<file path="config.mk">
export PLATFORM = asap7
export DESIGN_NAME = matrix_scan
export DESIGN_NICKNAME = d
export VERILOG_FILES = /design/src/rtl/matrix_scan.sv
export SDC_FILE = /design/constraint.sdc
export NUM_CORES = 1
export LEC_CHECK = 0
export ABC_AREA = 1
export BUFFER_PORTS_ARGS = -buffer_cell BUFx2_ASAP7_75t_R
export CAP_MARGIN = 20
export CORE_MARGIN = 0.75
export CORE_UTILIZATION = 53
export CORNER = BC
export DETAILED_ROUTE_END_ITERATION = 7
export GPL_ROUTABILITY_DRIVEN = 0
export HOLD_SLACK_MARGIN = 2.0
export PLACE_DENSITY = 0.79
export SLEW_MARGIN = 10
export SYNTH_ARGS = -nofsm -noshare
export SYNTH_HDL_FRONTEND = slang
export SYNTH_SLANG_ARGS = --single-unit
</file>
<file path="constraint.sdc">
# times in ps, capacitances in fF
create_clock -name clk -period 190 [get_ports clk]
set_input_delay 19 -clock clk [delete_from_list [all_inputs] [get_ports clk]]
set_output_delay 19 -clock clk [all_outputs]
set_load 2 [all_outputs]
</file>
<file path="src/rtl/matrix_scan.sv">
// Row scanner for a multiplexed display/keyboard matrix: auto-scan with a
// per-row dwell prescaler, or manual row select. MATRIX_SCAN_BLANK_EN adds anti-ghost blanking.
module matrix_scan #(
  parameter int ROWS  = 7,
  parameter int SEL_W = 3,
  parameter int PRESC = 4
) (
  input  logic             clk,
  input  logic             rst_n,
  input  logic             En,
  input  logic             Mode,
  input  logic [SEL_W-1:0] Ch,
  output logic [ROWS-1:0]  Line,
  output logic [SEL_W-1:0] RowIdx,
  output logic             FrameDone,
  output logic             Display
);

  localparam int PW = (PRESC > 2) ? $clog2(PRESC) : 1;
  localparam logic [PW-1:0]    PRESC_LAST = PW'(PRESC - 1);
  localparam logic [SEL_W-1:0] LAST_ROW   = SEL_W'(ROWS - 1);

  logic [PW-1:0]    presc_r, presc_s;
  logic [SEL_W-1:0] row_r, row_s;
  logic [ROWS-1:0]  line_r, line_s;
  logic             frame_r, frame_s;
  logic             display_r, display_s;
  // High when the next enabled auto-mode edge must start a fresh frame
  // (after reset or after leaving manual mode).
  logic             restart_r, restart_s;

  function automatic logic [ROWS-1:0] onehot(input logic [SEL_W-1:0] r);
    logic [ROWS-1:0] oh;
    oh = '0;
    for (int i = 0; i < ROWS; i++) begin
      oh[i] = (r == SEL_W'(i));
    end
    return oh;
  endfunction

  // Next-state for prescaler, row, line enables and status outputs
  always_comb begin
    presc_s   = presc_r;
    row_s     = row_r;
    restart_s = restart_r;
    frame_s   = 1'b0;
    line_s    = '0;
    display_s = Mode & (&Ch);
    if (En) begin
      restart_s = Mode;
      if (Mode) begin
        row_s   = Ch;
        presc_s = '0;
      end else if (restart_r) begin
        row_s   = '0;
        presc_s = '0;
      end else if (presc_r == PRESC_LAST) begin
        presc_s = '0;
        if (row_r == LAST_ROW) begin
          row_s   = '0;
          frame_s = 1'b1;
        end else begin
          row_s   = row_r + SEL_W'(1);
        end
      end else begin
        presc_s = presc_r + PW'(1);
      end
`ifdef MATRIX_SCAN_BLANK_EN
      line_s = (row_s != row_r) ? '0 : onehot(row_s);
`else
      line_s = onehot(row_s);
`endif
    end else begin
      line_s = '0;
    end
  end

  // State and output registers
  always_ff @(posedge clk or negedge rst_n) begin
    if (!rst_n) begin
      presc_r   <= '0;
      row_r     <= '0;
      line_r    <= '0;
      frame_r   <= 1'b0;
      display_r <= 1'b0;
      restart_r <= 1'b1;
    end else begin
      presc_r   <= presc_s;
      row_r     <= row_s;
      line_r    <= line_s;
      frame_r   <= frame_s;
      display_r <= display_s;
      restart_r <= restart_s;
    end
  end

  assign Line      = line_r;
  assign RowIdx    = row_r;
  assign FrameDone = frame_r;
  assign Display   = display_r;

endmodule

</file>
<file path="asap7_excerpts/config.mk">
# Some lines of asap7/config.mk
# The design's config.mk overrides what is set with ?=.
export DONT_USE_CELLS          = *x1p*_ASAP7* *xp*_ASAP7*
export DONT_USE_CELLS          += SDF* ICG*
export MIN_ROUTING_LAYER       ?= M2
export MIN_CLK_ROUTING_LAYER   ?= M4
export MAX_ROUTING_LAYER       ?= M7
</file>
<file path="asap7_excerpts/tech.lef">
# Some lines of asap7/lef/asap7_tech_1x_201209.lef
LAYER M1
  TYPE ROUTING ;
  DIRECTION VERTICAL ;
  PITCH 0.036 ;
  WIDTH 0.018 ;
END M1
LAYER M2
  TYPE ROUTING ;
  DIRECTION HORIZONTAL ;
  WIDTH 0.018 ;
  PITCH 0.045 0.036 ;
END M2
LAYER M3
  TYPE ROUTING ;
  DIRECTION VERTICAL ;
  PITCH 0.036 ;
  WIDTH 0.018 ;
END M3
LAYER M4
  TYPE ROUTING ;
  DIRECTION HORIZONTAL ;
  PITCH 0.048 ;
  WIDTH 0.024 ;
END M4
LAYER M5
  TYPE ROUTING ;
  DIRECTION VERTICAL ;
  PITCH 0.048 ;
  WIDTH 0.024 ;
END M5
LAYER M6
  TYPE ROUTING ;
  DIRECTION HORIZONTAL ;
  PITCH 0.064 ;
  WIDTH 0.032 ;
END M6
LAYER M7
  TYPE ROUTING ;
  DIRECTION VERTICAL ;
  PITCH 0.064 ;
  WIDTH 0.032 ;
  TYPE ROUTING ;
  DIRECTION VERTICAL ;
END M7
# Some lines of asap7/lef/asap7sc7p5t_28_R_1x_220121a.lef
SITE asap7sc7p5t
  CLASS CORE ;
  SIZE 0.054 BY 0.270 ;
END asap7sc7p5t
</file>
<file path="asap7_excerpts/setRC.tcl">
# Some lines of asap7/setRC.tcl
# kohm/um and fF/um, for estimates until the routed wires are extracted.
set_layer_rc -layer M2 -resistance 4.62311E-02 -capacitance 1.84542E-01
set_layer_rc -layer M3 -resistance 3.63251E-02 -capacitance 1.53955E-01
set_layer_rc -layer M4 -resistance 2.03083E-02 -capacitance 1.89434E-01
set_layer_rc -layer M5 -resistance 1.93005E-02 -capacitance 1.71593E-01
set_layer_rc -layer M6 -resistance 1.18619E-02 -capacitance 1.76146E-01
set_layer_rc -layer M7 -resistance 1.25311E-02 -capacitance 1.47030E-01
set_wire_rc -signal -resistance 3.23151E-02 -capacitance 1.73323E-01
set_wire_rc -clock -resistance 5.13971E-02 -capacitance 1.44549E-01
</file>
<file path="asap7_excerpts/cells.lib">
/* Excerpt of the cell library that the flow read, with its values unchanged. It holds, for a
   selection of cell families, the type with the most total area after synthesis (run 1). It also
   covers part of the worst setup path after synthesis (run 1). Some of that path's arcs have their
   delay table, with only the index points near the path's slews and loads. All files have the units
   and conditions of the first. Other cells, attributes and tables are omitted. */
/* asap7/lib/NLDM/asap7sc7p5t_AO_RVT_FF_nldm_211120.lib.gz */
library (asap7sc7p5t_AO_RVT_FF_nldm_211120) {
  delay_model : table_lookup;
  capacitive_load_unit (1,ff);
  leakage_power_unit : "1pW";
  time_unit : "1ps";
  voltage_unit : "1V";
  nom_temperature : 0;
  nom_voltage : 0.77;
  operating_conditions (PVT_0P77V_0C) {
    process : 1;
    temperature : 0;
    voltage : 0.77;
  }
  lu_table_template (delay_template_7x7_x1) {
    variable_1 : input_net_transition;
    variable_2 : total_output_net_capacitance;
  }
  cell (AOI21x1_ASAP7_75t_R) {
    area : 0.11664;
    leakage_power () {
      value : 80.7926;
    }
    pin (Y) {
      direction : output;
      function : "(!A1 * !B) + (!A2 * !B)";
      max_capacitance : 23.04;
      timing () {
        related_pin : "A1";
        timing_sense : negative_unate;
        timing_type : combinational;
        cell_rise (delay_template_7x7_x1) {
          index_1 ("10, 20, 40");
          index_2 ("5.76, 11.52");
          values ( \
            "21.3279, 36.0135", \
            "23.6446, 38.3999", \
            "28.0893, 42.9824" \
          );
        }
      }
    }
    pin (A1) {
      direction : input;
      capacitance : 1.23979;
      rise_capacitance : 1.22328;
      fall_capacitance : 1.23979;
    }
    pin (A2) {
      direction : input;
      capacitance : 1.08977;
      rise_capacitance : 1.08884;
      fall_capacitance : 1.08977;
    }
    pin (B) {
      direction : input;
      capacitance : 1.24162;
      rise_capacitance : 1.24162;
      fall_capacitance : 1.23913;
    }
  }
}
/* asap7/lib/NLDM/asap7sc7p5t_INVBUF_RVT_FF_nldm_220122.lib.gz */
library (asap7sc7p5t_INVBUF_RVT_FF_nldm_211120) {
  lu_table_template (delay_template_7x7_x1) {
    variable_1 : input_net_transition;
    variable_2 : total_output_net_capacitance;
  }
  cell (INVx2_ASAP7_75t_R) {
    area : 0.05832;
    pin (Y) {
      direction : output;
      function : "!A";
      max_capacitance : 92.16;
      timing () {
        related_pin : "A";
        timing_sense : negative_unate;
        timing_type : combinational;
        cell_rise (delay_template_7x7_x1) {
          index_1 ("10, 20, 40");
          index_2 ("1.44, 2.88, 5.76, 11.52");
          values ( \
            "6.27745, 8.52927, 12.3304, 19.9639", \
            "8.25895, 11.2629, 15.8389, 23.4689", \
            "10.978, 14.9511, 21.1601, 30.3434" \
          );
        }
      }
    }
    pin (A) {
      direction : input;
      capacitance : 1.32045;
      rise_capacitance : 1.31949;
      fall_capacitance : 1.32045;
    }
  }
}
/* asap7/lib/NLDM/asap7sc7p5t_SIMPLE_RVT_FF_nldm_211120.lib.gz */
library (asap7sc7p5t_SIMPLE_RVT_FF_nldm_250407) {
  lu_table_template (delay_template_7x7) {
    variable_1 : input_net_transition;
    variable_2 : total_output_net_capacitance;
  }
  cell (NAND2x1_ASAP7_75t_R) {
    area : 0.08748;
    cell_leakage_power : 73.0228;
    leakage_power () {
      value : 73.0228;
    }
    pin (Y) {
      direction : output;
      function : "(!A) + (!B)";
      max_capacitance : 46.08;
    }
    pin (A) {
      direction : input;
      capacitance : 1.07898;
      rise_capacitance : 1.07898;
      fall_capacitance : 1.04531;
    }
    pin (B) {
      direction : input;
      capacitance : 1.08055;
      rise_capacitance : 1.07894;
      fall_capacitance : 1.08055;
    }
  }
  cell (NAND2x2_ASAP7_75t_R) {
    area : 0.1458;
    pin (Y) {
      direction : output;
      function : "(!A) + (!B)";
      max_capacitance : 92.16;
      timing () {
        related_pin : "A";
        timing_sense : negative_unate;
        timing_type : combinational;
        cell_fall (delay_template_7x7) {
          index_1 ("10, 20");
          index_2 ("1.44, 2.88, 5.76");
          values ( \
            "6.47203, 8.15721, 11.1602", \
            "7.55502, 9.50071, 12.9205" \
          );
        }
      }
    }
    pin (A) {
      direction : input;
      capacitance : 2.09909;
      rise_capacitance : 2.09909;
      fall_capacitance : 2.03619;
    }
    pin (B) {
      direction : input;
      capacitance : 2.22176;
      rise_capacitance : 2.21795;
      fall_capacitance : 2.22176;
    }
  }
  cell (NOR2x1_ASAP7_75t_R) {
    area : 0.08748;
    cell_leakage_power : 45.8729;
    leakage_power () {
      value : 45.8729;
    }
    pin (Y) {
      direction : output;
      function : "(!A * !B)";
      max_capacitance : 46.08;
    }
    pin (A) {
      direction : input;
      capacitance : 1.08944;
      rise_capacitance : 1.05275;
      fall_capacitance : 1.08944;
    }
    pin (B) {
      direction : input;
      capacitance : 1.10419;
      rise_capacitance : 1.10419;
      fall_capacitance : 1.10223;
    }
  }
  cell (NOR2x2_ASAP7_75t_R) {
    area : 0.1458;
    pin (Y) {
      direction : output;
      function : "(!A * !B)";
      max_capacitance : 92.16;
      timing () {
        related_pin : "A";
        timing_sense : negative_unate;
        timing_type : combinational;
        cell_fall (delay_template_7x7) {
          index_1 ("20, 40");
          index_2 ("2.88, 5.76");
          values ( \
            "13.02, 16.8879", \
            "16.8085, 21.8272" \
          );
        }
      }
    }
    pin (A) {
      direction : input;
      capacitance : 2.10831;
      rise_capacitance : 2.03878;
      fall_capacitance : 2.10831;
    }
    pin (B) {
      direction : input;
      capacitance : 2.22658;
      rise_capacitance : 2.22658;
      fall_capacitance : 2.22236;
    }
  }
}
/* asap7/lib/NLDM/asap7sc7p5t_SEQ_RVT_FF_nldm_220123.lib */
library (asap7sc7p5t_SEQ_RVT_FF_nldm_220123) {
  lu_table_template (delay_template_7x7) {
    variable_1 : input_net_transition;
    variable_2 : total_output_net_capacitance;
  }
  cell (DFFASRHQNx1_ASAP7_75t_R) {
    area : 0.37908;
    leakage_power () {
      value : 190.671;
    }
    pin (QN) {
      direction : output;
      function : "IQN";
      max_capacitance : 46.08;
      timing () {
        related_pin : "CLK";
        timing_sense : non_unate;
        timing_type : rising_edge;
        cell_rise (delay_template_7x7) {
          index_1 ("5, 10");
          index_2 ("2.88, 5.76, 11.52");
          values ( \
            "46.3054, 55.9834, 72.4464", \
            "47.8334, 57.5094, 74.0094" \
          );
        }
      }
    }
    pin (CLK) {
      direction : input;
      capacitance : 0.503152;
      rise_capacitance : 0.503152;
      fall_capacitance : 0.502958;
    }
    pin (D) {
      direction : input;
      capacitance : 0.623429;
      rise_capacitance : 0.623429;
      fall_capacitance : 0.620511;
    }
    pin (RESETN) {
      direction : input;
      capacitance : 0.802909;
      rise_capacitance : 0.802909;
      fall_capacitance : 0.800303;
    }
    pin (SETN) {
      direction : input;
      capacitance : 1.16446;
      rise_capacitance : 1.16211;
      fall_capacitance : 1.16446;
    }
    ff (IQN,IQNN) {
      clear : "!SETN";
      clocked_on : "CLK";
      next_state : "!D";
      preset : "!RESETN";
    }
  }
}
</file>
=== Yosys cells after proc, flatten, opt, wreduce, memory -nomap -nowiden ===
Index checks and enable logic that the tools add are counted.
W data, S select, Z words.

* Add/sub/neg operators: 2
* Equality and inequality tests: 8
* Multiplexer cells: 14
* Bitwise gates (word level): 1
* Reductions and logical operators: 2

{| class="wikitable"
|+ Operators with widths
! cell !! number
|-
| $mux W3 || 5
|-
| $eq A3 B3 Y1 const B || 4
|-
| $mux W7 || 1
|-
| $eq A3 B2 Y1 const B || 2
|-
| $mux W2 || 3
|-
| $mux W1 || 5
|-
| $add A3 B1 Y3 const B || 1
|-
| $eq A3 B1 Y1 const B || 1
|-
| $logic_not A3 Y1 || 1
|-
| $reduce_and A3 Y1 || 1
|-
| $add A2 B1 Y2 const B || 1
|-
| $eq A2 B2 Y1 const B || 1
|-
| $and A1 B1 Y1 || 1
|}

* Register bits after elaboration: 15
* Input bits: 7
* Output and inout port bits: 12
* Word-level logic and storage cells: 33

=== Logic depth before layout (Yosys ltp) ===
Gate-level depths: netlist (run 1).

* Word-level depth: 8
* Gate-level depth with buffers: 7
* Gate-level depth less buffers: 7

=== Worst setup path before layout (run 1) ===
No wires, ideal clock.

* Kind: register to register
* Start: register presc_r[1]
* End: register line_r[5] (netlist: Line[5])
* Setup time: 15.0 ps
* Arrival: 145.9 ps
* Data required time: 175.0 ps
* Path slack: 29.1 ps
* Stages on the path, launching flop included: 7
* Buffers on the path: 0
* Period minus slack after synthesis: 160.9 ps
* Path through: DFFASRHQNx1 > NOR2x2 > AOI21x1 > AOI21x1 > INVx2 > NAND2x2 > NOR2x1

* Longest elaborated chain between the ends: 7

{| class="wikitable"
|+ Ends and longest elaborated chain
! element !! RTL line !! source
|-
| start, declared || 23 || <nowiki>logic [PW-1:0] presc_r, presc_s;</nowiki>
|-
| start signal, assigned || 88 || <nowiki>presc_r <= presc_s;</nowiki>
|-
| $eq A2 B2 Y1 || 57 || <nowiki>end else if (presc_r == PRESC_LAST) begin</nowiki>
|-
| $mux W3 || 57 ||
|-
| $mux W3 || 54 || <nowiki>end else if (restart_r) begin</nowiki>
|-
| $mux W3 || 51 || <nowiki>if (Mode) begin</nowiki>
|-
| $mux W3 || 49 || <nowiki>if (En) begin</nowiki>
|-
| $eq A3 B3 Y1 || 36 || <nowiki>oh[i] = (r == SEL_W'(i));</nowiki>
|-
| $mux W7 || 49 ||
|-
| named net line_s[5] || 25 || <nowiki>logic [ROWS-1:0] line_r, line_s;</nowiki>
|-
| end signal, assigned || 90 || <nowiki>line_r <= line_s;</nowiki>
|-
| end, declared || 25 ||
|}

The timed path passes the listed nets, and every way through them passes these cells. The select of a mux whose other input is x is not followed.
A chain may end at the register's enable or synchronous reset.

=== Worst setup path after layout (run 1) ===
Same ends and word-level chain as after synthesis.

=== Cells and area after synthesis (run 1), for the excerpt's cell types ===
{| class="wikitable"
|+ Instances and area
! cell type !! number !! total area (um^2)
|-
| DFFASRHQNx1 || 15 || 5.686
|-
| NOR2x1 || 13 || 1.137
|-
| NAND2x1 || 8 || 0.700
|-
| AOI21x1 || 5 || 0.583
|-
| INVx2 || 5 || 0.292
|-
| NAND2x2 || 2 || 0.292
|-
| NOR2x2 || 1 || 0.146
|-
| other types (14) || 33 || 2.799
|-
| total || 82 || 11.635
|}

=== Slew, load and delay along the worst setup path after synthesis (run 1) ===
No wires, ideal clock.

* Kind: register to register
* Launch clock arrival: 0.0 ps

{| class="wikitable"
|+ Arc by arc
! cell type !! pins !! edges !! slew at the input (ps) !! fanout !! load (fF) !! cell delay (ps)
|-
| DFFASRHQNx1 || CLK->QN || rise->rise || 0.0 || 3 || 4.58 || 50.5
|-
| NOR2x2 || A->Y || rise->fall || 37.1 || 5 || 4.83 || 19.5
|-
| AOI21x1 || A1->Y || fall->rise || 22.7 || 5 || 6.07 || 25.0
|-
| AOI21x1 || A1->Y || rise->fall || 40.6 || 3 || 3.41 || 20.8
|-
| INVx2 || A->Y || fall->rise || 26.9 || 3 || 3.80 || 14.2
|-
| NAND2x2 || A->Y || rise->fall || 17.5 || 2 || 2.20 || 8.3
|-
| NOR2x1 || B->Y || fall->rise || 13.4 || 1 || 0.62 || 7.6
|}

* Arrival: 145.9 ps
* Data required time: 175.0 ps
* Path slack: 29.1 ps

==> summary.md, run 1 <==
| Metric | Value |
|---|---|
| Crit. End Element | `register` |
| CP Launch Type | `register` |
| M4 routed WL | `15 um` |
| DRC Markers | `0` |
| Final Cell Area | `15.5 um2` |
| Nets | `132` |
| WL M2 | `64 um` |
| Measured slew at the worst slew-check pin | `46.1 ps` |
| Worst setup path startpoint | `presc_r[1]` |
| Final Skew | `2.36 ps` |
| Final period util | `92.0%` |
| Max Cap Viol | `0` |
| Vias in the first global route | `760` |
| Synth Cell Area | `11.6 um2` |
| M3 wire length | `108 um` |
| PwrDens | `19600 nW/um2` |
| Syn avg cell area | `0.142 um2` |
| Placed cell area | `14.6 um2` |
| Post-synthesis register bit count | `15` |
| Port bufs | `18` |
| RSZ-0062 raised after global routing | `false` |
| Tmin final | `175 ps` |
| FMAX | `5720 MHz` |
| DRT iter0 DRCs | `10` |
| Root buffer cell | `BUFx2` |
| First-pass GRT wire length | `321 um` |
| Largest net degree at the start of global routing | `15` |
| DR vias/cell | `5.06` |
| Crit Path Max Fanout | `5` |
| Min-delay src | `Mode` |
| Htree depth | `1` |
| Reg-to-Reg Start | `presc_r[1]` |
| Routed vias | `800` |
| Area fraction of the dominant cell type after synthesis | `48.9%` |
| Crit-path cells | `NOR2x2 > AOI21x1 > AOI21x1 > INVx2 > NAND2x2 > NOR2x1` |
| Tot GR Track Use | `7.42%` |
| Clock latency on the worst-skew pair | `33 ps` |
| Seq/Total Area, Yosys | `48.9%` |
| Clock buffer depth | `2` |
| Die footprint | `38.3 um2` |
| Initial core utilization | `54.6%` |
| Synth Warn # | `1` |
| Critical Path AT | `194 ps` |
| Critical Path Max Stage Delay | `58 ps` |
| CTS Sinks | `15` |
| Area growth, synth to finish | `32.8%` |
| Pleak | `6.85 nW` |
| Rows | `17` |
| Postcts setup bufs | `0` |
| Total power | `0.304 mW` |
| Area contributors post-synth | `DFFASRHQNx1 49%, NOR2x1 9.8%, NAND2x1 6.0%, AOI21x1 5.0%, INVx1 4.9%` |
| Final setup fails | `0` |
| Synth area leader | `DFFASRHQNx1` |
| Max transition margin | `85.6%` |
| Path type of the worst min-delay path | `in2reg` |
| Main synth FF type | `DFFASRHQNx1` |
| Antenna-violating nets left | `0` |
| GR Overflow Total | `0` |
| WS Path Type | `reg2reg` |
| Total Neg Setup Slack | `0 ps` |
| Final hold violations | `0` |
| Antenna diode count | `0` |
| Synth cell types | `21` |
| CTS tree | `built` |
| Asr flop ratio synth | `100%` |
| Pins Over Slew Limit | `0` |
| Core box area | `21.3 um2` |
| Outcome | `finished, final reports clean` |
| CTS buffer count | `3` |
| Slowest cell on crit path | `DFFASRHQNx1` |
| Clock Pin Slew Worst Setup and Hold Paths | `21 ps` |
| Drt first pass iters | `2` |
| Dpl hpwl | `159 um` |
| I/O pins | `19` |
| Die Height | `6.19 um` |
| Die W | `6.19 um` |
| WL final | `195 um` |
| WP data required | `210 ps` |
| Most used cell, CP | `AOI21x1` |
| Layout cell share with drive strength beyond 1 | `36.3%` |
| Max VDD drop | `6.65 mV` |
| Mapped Cells | `82` |
| Cell with the most instances after synthesis | `DFFASRHQNx1` |
| Most frequent cells after synthesis | `15 x DFFASRHQNx1, 13 x INVx1, 13 x NOR2x1` |
| Average routed wire per standard cell | `1.23 um` |
-- metal layers --
metal,global-route usage (%),part of all wire [%],up-vias
M6,0,0,0
M3,17.0,55,35
M4,2.25,7.7,8
M2,13.0,33,444
M7,0,0,-
M1,-,-,313
M5,3.80,3.6,0
-- flip-flops by register name, summed over array words and instances, names as in the netlist --
signal	cells
Line	7
presc_r	2
RowIdx	3
Display	1
restart_r	1
FrameDone	1
-- critical path: cells and delay by family, from the launching register on --
| family | cells | cell delay, ps |
|---|---|---|
| AO/OA/AOI/OAI | 2 | 49 |
| buffers and inverters | 1 | 15 |
| flip-flops | 1 | 58 |
| AND/OR/NAND/NOR | 3 | 37 |
-- worst paths after layout --
check / end / slack [ps] / cells past startpoint
worst min register to register: presc_r[1] / 49 / 1
worst max register to register: Line[5] / 15 / 6
worst min-delay path: restart_r / 3 / 2
worst max-delay path: Line[5] / 15 / 6
min in group asynchronous: restart_r / 7 / 4
max in group asynchronous: Line[0] / 142 / 5
-- through the flow --
step | hold slack, ps | util, % | std cells | setup WS (ps)
CTS | 3.37 | 72.5 | 158 | 17.2
floorplan | -6.79 | - | 96 | 29.1
finish | 3.14 | 72.5 | 158 | 15.1
detailed placement | 24.5 | 68.3 | 148 | 21.3
global placement | 24.0 | 68.3 | 148 | 24.8
global route | 2.17 | 72.5 | 158 | 9.14
-- what timing repair did --
action,4_1_cts,5_1_grt
resized for setup,0,0
hold buffers,6,0
hold endpoints to repair,16,0
-- placed cells by master (no fill, tap or decap), types with 3 or more instances in the layout --
cell type    synthesis  final
AND2x2               3      3
AOI21x1              5      5
BUFx2                1     27
DFFASRHQNx1         15     15
INVx1               13     13
INVx2                5      5
NAND2x1              8      8
NOR2x1              13     13
OAI21x1              4      4
TIEHIx1              1     15
-- where the power goes --
part,leakage (nW),switching [mW],internal [mW]
logic,4.90,0.0547,0.0380
clock network,0.359,0.0405,0.0567
registers,1.59,0.0165,0.0972
-- kinds of logic after synthesis --
kind of cell / after synthesis / synth area share (%)
and+or+nand+nor: 32 / 27.3
buffers and inverters: 19 / 8.02
DFF: 15 / 48.9
AOI/OAI and AO/OA: 13 / 12.7
xor gates and xnor gates: 2 / 2.76
other: 1 / 0.376
-- area by class of cell --
class / count / area (um2)
repair buffers: 25 / 1.84
fillers: 119 / 5.86
tie cells: 15 / 0.656
multi-input cells: 47 / 4.97
clock buffers: 4 / 0.452
well taps: 34 / 0.991
inverters: 18 / 0.860
flip-flops and latches: 15 / 5.69
(Power assumes the default switching activity.)
==> run 2: changes to the inputs <==
PLACE_DENSITY = unset   (was 0.79)
PLACE_DENSITY_LB_ADDON = 0.2   (was unset)
==> run 2 against run 1 <==
  * Register-to-register slack better by 2 ps
  * Critical path type unchanged
  * First-iteration DRC count grew 20%
  * Cell area down 1.5%
  * Total power fell by 11%
==> summary.md, run 2 (synthesis gave the netlist of run 1 again) <==
| Metric | Value |
|---|---|
| Outcome | `finished, final reports clean (unchanged)` |
| Total Neg Setup Slack | `0 ps (unchanged)` |
| FF-to-FF path depth | `6 (unchanged)` |
| PwrDens | `17700 nW/um2 (was 19600 nW/um2)` |
| DRC Markers | `0 (unchanged)` |
| Final hold violations | `0 (unchanged)` |
| Max VDD drop | `7.86 mV (was 6.65 mV)` |
| Max transition margin | `85.4% (was 85.6%)` |
| Layout cell share with drive strength beyond 1 | `35.8% (was 36.3%)` |
| Pleak | `6.63 nW (was 6.85 nW)` |
| Total power | `0.270 mW (was 0.304 mW)` |
| Tot GR Track Use | `6.95% (was 7.42%)` |
| Final setup fails | `0 (unchanged)` |
| Postcts setup bufs | `0 (unchanged)` |
| Routed vias | `765 (was 800)` |
| Hold Crit Depth | `2 (unchanged)` |
| WS Path Type | `reg2reg (unchanged)` |
| Crit. End Element | `register (unchanged)` |
| WP data required | `208 ps (was 210 ps)` |
| Vias in the first global route | `726 (was 760)` |
| WL final | `182 um (was 195 um)` |
| Pins Over Slew Limit | `0 (unchanged)` |
| Rows | `17 (unchanged)` |
| Die Height | `6.19 um (unchanged)` |
| DR vias/cell | `4.87 (was 5.06)` |
| I/O pins | `19 (unchanged)` |
| Critical Path AT | `191 ps (was 194 ps)` |
| Clock buffer depth | `2 (unchanged)` |
| R2R Path End | `Line[3] (was Line[5])` |
| Port bufs | `18 (unchanged)` |
| CTS-repair resized insts | `0 (unchanged)` |
| CTS Sinks | `15 (unchanged)` |
| Max Cap Viol | `0 (unchanged)` |
| Most frequent cells in the layout | `27 x BUFx2, 15 x DFFASRHQNx1, 15 x TIEHIx1 (unchanged)` |
| Initial core utilization | `54.6% (unchanged)` |
| Clock Pin Slew Worst Setup and Hold Paths | `19 ps (was 21 ps)` |
| Dpl hpwl | `151 um (was 159 um)` |
| Final Skew | `1.94 ps (was 2.36 ps)` |
| DRT iter0 DRCs | `12 (was 10)` |
| GR Overflow Total | `0 (unchanged)` |
| Commonest non-fill, non-tap cell in the layout | `BUFx2 (unchanged)` |
| Largest net degree at the start of global routing | `16 (was 15)` |
| Nets | `131 (was 132)` |
| Core box area | `21.3 um2 (unchanged)` |
| Number of flip-flops in the largest register | `7 (unchanged)` |
| Htree depth | `1 (unchanged)` |
| Worst Hold Path EP | `restart_r (unchanged)` |
| CP Launch Type | `register (unchanged)` |
| Die W | `6.19 um (unchanged)` |
| Min-delay src | `Mode (unchanged)` |
| Average routed wire per standard cell | `1.16 um (was 1.23 um)` |
| CTS tree | `built (unchanged)` |
| Area growth, synth to finish | `30.8% (was 32.8%)` |
| Path type of the worst min-delay path | `in2reg (unchanged)` |
| CTS buffer count | `3 (unchanged)` |
| Drt first pass iters | `2 (unchanged)` |
| Reg-to-Reg Start | `presc_r[1] (unchanged)` |
| Crit Path Max Fanout | `5 (unchanged)` |
| Final period util | `90.8% (was 92.0%)` |
| Antenna-violating nets left | `0 (unchanged)` |
| First-pass GRT wire length | `304 um (was 321 um)` |
| Tmin final | `173 ps (was 175 ps)` |
| Die footprint | `38.3 um2 (unchanged)` |
| Clock latency on the worst-skew pair | `31 ps (was 33 ps)` |
| Root buffer cell | `BUFx2 (unchanged)` |
| RSZ-0062 raised after global routing | `false (unchanged)` |
| FMAX | `5800 MHz (was 5720 MHz)` |
| Antenna diode count | `0 (unchanged)` |
| Reg2Reg Setup Slack | `17 ps (was 15 ps)` |
| Measured slew at the worst slew-check pin | `46.9 ps (was 46.1 ps)` |
==> run 2: how the worst max path moves through the flow <==
stage | from | end | slack, ps | cells after the start
after global routing | presc_r[1] | Line[3] | 10 | 6
after detailed placement | presc_r[1] | Line[3] | 22 | 6
after floorplan | presc_r[1] | Line[5] | 29 | 6
after global placement | presc_r[1] | Line[5] | 25 | 6
after CTS | presc_r[1] | Line[3] | 18 | 6
final | presc_r[1] | Line[3] | 17 | 6
==> run 2: critical path, stage by stage, from the launching register on <==
cell and delay, ps:
DFFASRHQNx1 56, NOR2x2 21, AOI21x1 27, AOI21x1 22, INVx2 15, NAND2x1 9
NOR2x1 8
==> run 2: area by class of cell <==
cell class,count,area [um2]
well taps,34,0.991
multi-input cells,47,4.97
flip-flops and latches,15,5.69
inverters,18,0.860
repair buffers,24,1.76
tie cells,15,0.656
fillers,133,6.09
clock buffers,4,0.292
==> run 2: what timing repair did <==
item,4_1_cts,5_1_grt
hold endpoints to repair,16,0
endpoints found under the setup margin,0,0
hold buffers,5,0
==> run 2: metal layers <==
layer,global-route usage (%),up-vias,wire (um)
M6,0,0,0
M5,4.17,0,8
M3,13.7,38,89
M2,14.7,407,68
M7,0,-,0
M1,-,311,-
M4,1.77,9,15
==> run 2: power by group <==
part / switching, mW / internal [mW]
logic: 0.0545 / 0.0376
clock network: 0.0363 / 0.0280
registers: 0.0160 / 0.0974
==> run 2: per-stage QoR <==
step	area, um2	std cells	utilization, %	hold WS [ps]	setup WS [ps]
2_1_floorplan	12.2	96	-	-6.79	29.1
3_3_place_gp	14.6	148	68.3	24.0	24.7
3_5_place_dp	14.6	148	68.3	24.3	21.5
4_1_cts	15.2	157	71.4	4.65	18.2
5_1_grt	15.2	157	71.4	3.80	10.2
6_report	15.2	157	71.4	4.87	17.4
==> run 3: changes to the inputs <==
ABC_AREA = unset   (was 1)
CORE_UTILIZATION = 52   (was 53)
==> run 3 against run 2 <==
  * Sequential cell count is the same
  * Register-to-register slack lost 4 ps
  * Non-clock buffer count grew 2
  * Critical endpoint is now Line[2]
  * Sequential power shrank 17%
  * Core utilization grew 1.8 points
  * Critical path type unchanged
  * Via count shrank 1.2%
  * Sequential share of layout area grew 3.3 points
  * Global-route usage shrank 0.10 points
==> summary.md, run 3 <==
| Metric | Value |
|---|---|
| WP data required | `208 ps (about the same)` |
| Measured slew at the worst slew-check pin | `51.5 ps (was 46.9 ps)` |
| Filler instances | `110 (was 133)` |
| Layout cell share with drive strength beyond 1 | `37.5% (was 35.8%)` |
| Die W | `5.96 um (was 6.19 um)` |
| Max Cap Viol | `0 (unchanged)` |
| Path type of the worst min-delay path | `in2reg (unchanged)` |
| Setup ws final | `13.1 ps (was 17.4 ps)` |
| Area contributors post-synth | `DFFASRHQNx1 55%, INVx1 6.8%, AND3x2 4.9%, AND3x1 4.2%, OA21x2 3.9% (was DFFASRHQNx1 49%, NOR2x1 9.8%, NAND2x1 6.0%, AOI21x1 5.0%, INVx1 4.9%)` |
| DR vias/cell | `5.25 (was 4.87)` |
| Nets | `120 (was 131)` |
| Synth area leader | `DFFASRHQNx1 (unchanged)` |
| Vias in the first global route | `719 (was 726)` |
| RSZ-0062 raised after global routing | `false (unchanged)` |
| Bufs and invs on worst path | `0 (was 1)` |
| Most frequent cells after synthesis | `16 x INVx1, 15 x DFFASRHQNx1, 5 x AND3x1, 5 x AND3x2, 4 x OA21x2 (was 15 x DFFASRHQNx1, 13 x INVx1, 13 x NOR2x1)` |
| Main synth FF type | `DFFASRHQNx1 (unchanged)` |
| Final setup fails | `0 (unchanged)` |
| Slowest cell on crit path | `DFFASRHQNx1 (unchanged)` |
| Port bufs | `18 (unchanged)` |
| Crit. End Element | `register (unchanged)` |
| Final period util | `93.1% (was 90.8%)` |
| Pins Over Slew Limit | `0 (unchanged)` |
| Pleak | `5.84 nW (was 6.63 nW)` |
| Rows | `16 (was 17)` |
| Clock buffer depth | `2 (unchanged)` |
| I/O pins | `19 (unchanged)` |
| Clock Pin Slew Worst Setup and Hold Paths | `19 ps (about the same)` |
| First-pass GRT wire length | `303 um (was 304 um)` |
| DRT iter0 DRCs | `21 (was 12)` |
| Average routed wire per standard cell | `1.22 um (was 1.16 um)` |
| CTS buffer count | `3 (unchanged)` |
| DRC Markers | `0 (unchanged)` |
| Delay-heaviest family, CP | `simple AND/OR/NAND/NOR gates (was flip-flops)` |
| Post-synthesis register bit count | `15 (unchanged)` |
| Dpl hpwl | `140 um (was 151 um)` |
| WL final | `175 um (was 182 um)` |
| Crit Path Max Fanout | `5 (unchanged)` |
| Syn avg cell area | `0.150 um2 (was 0.142 um2)` |
| Commonest non-fill, non-tap cell in the layout | `BUFx2 (unchanged)` |
| Htree depth | `1 (unchanged)` |
| Core box area | `19.1 um2 (was 21.3 um2)` |
| CTS tree | `built (unchanged)` |
| M3 wire length | `90 um (was 89 um)` |
| Tmin final | `177 ps (was 173 ps)` |
| Critical Path AT | `195 ps (was 191 ps)` |
| Total Neg Setup Slack | `0 ps (unchanged)` |
| Antenna diode count | `0 (unchanged)` |
| Clock latency on the worst-skew pair | `31 ps (about the same)` |
| Outcome | `finished, final reports clean (unchanged)` |
| Critical Path Stages | `4 (was 6)` |
| Largest net degree at the start of global routing | `16 (unchanged)` |
| Cell with the most instances after synthesis | `INVx1 (was DFFASRHQNx1)` |
| Initial core utilization | `54.2% (was 54.6%)` |
| Final core occ | `73.2% (was 71.4%)` |
| Postcts setup bufs | `0 (unchanged)` |
| Antenna-violating nets left | `0 (unchanged)` |
| Max VDD drop | `4.64 mV (was 7.86 mV)` |
| Most frequent cells in the layout | `27 x BUFx2, 16 x INVx1, 15 x DFFASRHQNx1, 15 x TIEHIx1 (was 27 x BUFx2, 15 x DFFASRHQNx1, 15 x TIEHIx1)` |
| Drt first pass iters | `3 (was 2)` |
| Number of flip-flops in the largest register | `7 (unchanged)` |
| Root buffer cell | `BUFx2 (unchanged)` |
| Area fraction of the dominant cell type after synthesis | `54.9% (was 48.9%)` |
| Die footprint | `35.6 um2 (was 38.3 um2)` |
| Die Height | `5.96 um (was 6.19 um)` |
| Tot GR Track Use | `6.85% (was 6.95%)` |
| Max transition margin | `83.9% (was 85.4%)` |
| Mapped Cells | `69 (was 82)` |
| Hold Crit Depth | `3 (was 2)` |
| Synth Warn # | `1 (unchanged)` |
| WL M2 | `60 um (was 68 um)` |
| FF-to-FF path depth | `4 (was 6)` |
| Crit-path cells | `OR4x1 > AND3x2 > AOI221x1 > AND3x2 (was NOR2x2 > AOI21x1 > AOI21x1 > INVx2 > NAND2x1 > NOR2x1)` |
| Uppermost layer routed | `M5 (unchanged)` |
| CTS Sinks | `15 (unchanged)` |
| PwrDens | `15600 nW/um2 (was 17700 nW/um2)` |
| Synth cell types | `22 (was 21)` |
| Final hold violations | `0 (unchanged)` |
| CTS-repair resized insts | `0 (unchanged)` |
| CP Launch Type | `register (unchanged)` |
| Routed vias | `756 (was 765)` |
| Pre-CTS setup slack | `19.0 ps (was 21.5 ps)` |
| GR Overflow Total | `0 (unchanged)` |
| FMAX | `5650 MHz (was 5800 MHz)` |
| WS Path Type | `reg2reg (unchanged)` |
| Area growth, synth to finish | `35.0% (was 30.8%)` |
| Critical Path Max Stage Delay | `55 ps (was 56 ps)` |
| Final Skew | `1.95 ps (was 1.94 ps)` |
| Seq/Total Area, Yosys | `54.9% (was 48.9%)` |
| Most used cell, CP | `AND3x2 (was AOI21x1)` |
| Synth Cell Area | `10.4 um2 (was 11.6 um2)` |
| M4 routed WL | `20 um (was 15 um)` |
| Asr flop ratio synth | `100% (unchanged)` |
[run 3: cell count changes after synthesis, moves of 3 or more]
cell     previous run  this run
NOR2x1             13         0
AND3x2              0         5
NAND2x1             8         3
AND3x1              1         5
INVx2               5         1
AOI21x1             5         2
INVx1              13        16
OA21x2              1         4
[run 3: metrics by stage]
| stage | area, um2 | hold slack (ps) | power [mW] | instances |
|---|---|---|---|---|
| finish | 14.0 | 11.0 | 0.218 | 144 |
| floorplan | 11.0 | -6.79 | 0.134 | 83 |
| global route | 14.0 | 10.8 | 0.226 | 144 |
| global placement | 13.3 | 24.0 | 0.153 | 135 |
| detailed placement | 13.3 | 24.6 | 0.153 | 135 |
| CTS | 13.9 | 2.46 | 0.218 | 143 |
[run 3: kinds of logic after synthesis]
logic type	count (synthesis)	share of synthesized area [%]
DFF	15	54.9
other	1	0.422
buffers and inverters	18	8.72
xor gates and xnor gates	1	1.69
AOI/OAI and AO/OA	15	16.9
and+or+nand+nor	19	17.4
[run 3: cell type report]
class                   count  area [um2]  share of cell area [%]
well taps                  32       0.933                    6.67
multi-input cells          35        3.73                    26.7
inverters                  17       0.758                    5.42
flip-flops and latches     15        5.69                    40.6
clock buffers               4       0.292                    2.08
repair buffers             26        1.94                    13.9
tie cells                  15       0.656                    4.69
[run 3: tightest hold or removal path: stages]
cell and delay [ps]:
BUFx2 12, AOI21x1 10, AND3x2 14
[run 3: what timing repair did]
item | 4_1_cts | 5_1_grt
setup endpoints to repair | 0 | 0
endpoints found under the hold margin | 17 | 5
hold buffers | 4 | 1
[run 3: per-layer routing]
layer	track usage (%)	vias up
M7	0	-
M6	0	0
M5	1.67	0
M4	2.71	10
M3	13.8	50
M2	15.3	397
M1	-	299
[run 3: final timing paths]
check	startpoint	end	slack (ps)
max in group asynchronous	rst_n	restart_r	150
min in group asynchronous	rst_n	Display	13
worst max register to register	presc_r[1]	Line[2]	13
worst max-delay path	presc_r[1]	Line[2]	13
worst min register to register	RowIdx[2]	RowIdx[2]	53
worst min-delay path	Ch[0]	Line[0]	11
[run 3: power by group]
part / total [mW] / switching (mW) / internal (mW) / leakage (nW)
clock: 0.0653 / 0.0372 / 0.0281 / 0.174
sequential: 0.0941 / 0.00552 / 0.0886 / 1.62
combinational: 0.0591 / 0.0328 / 0.0262 / 4.05
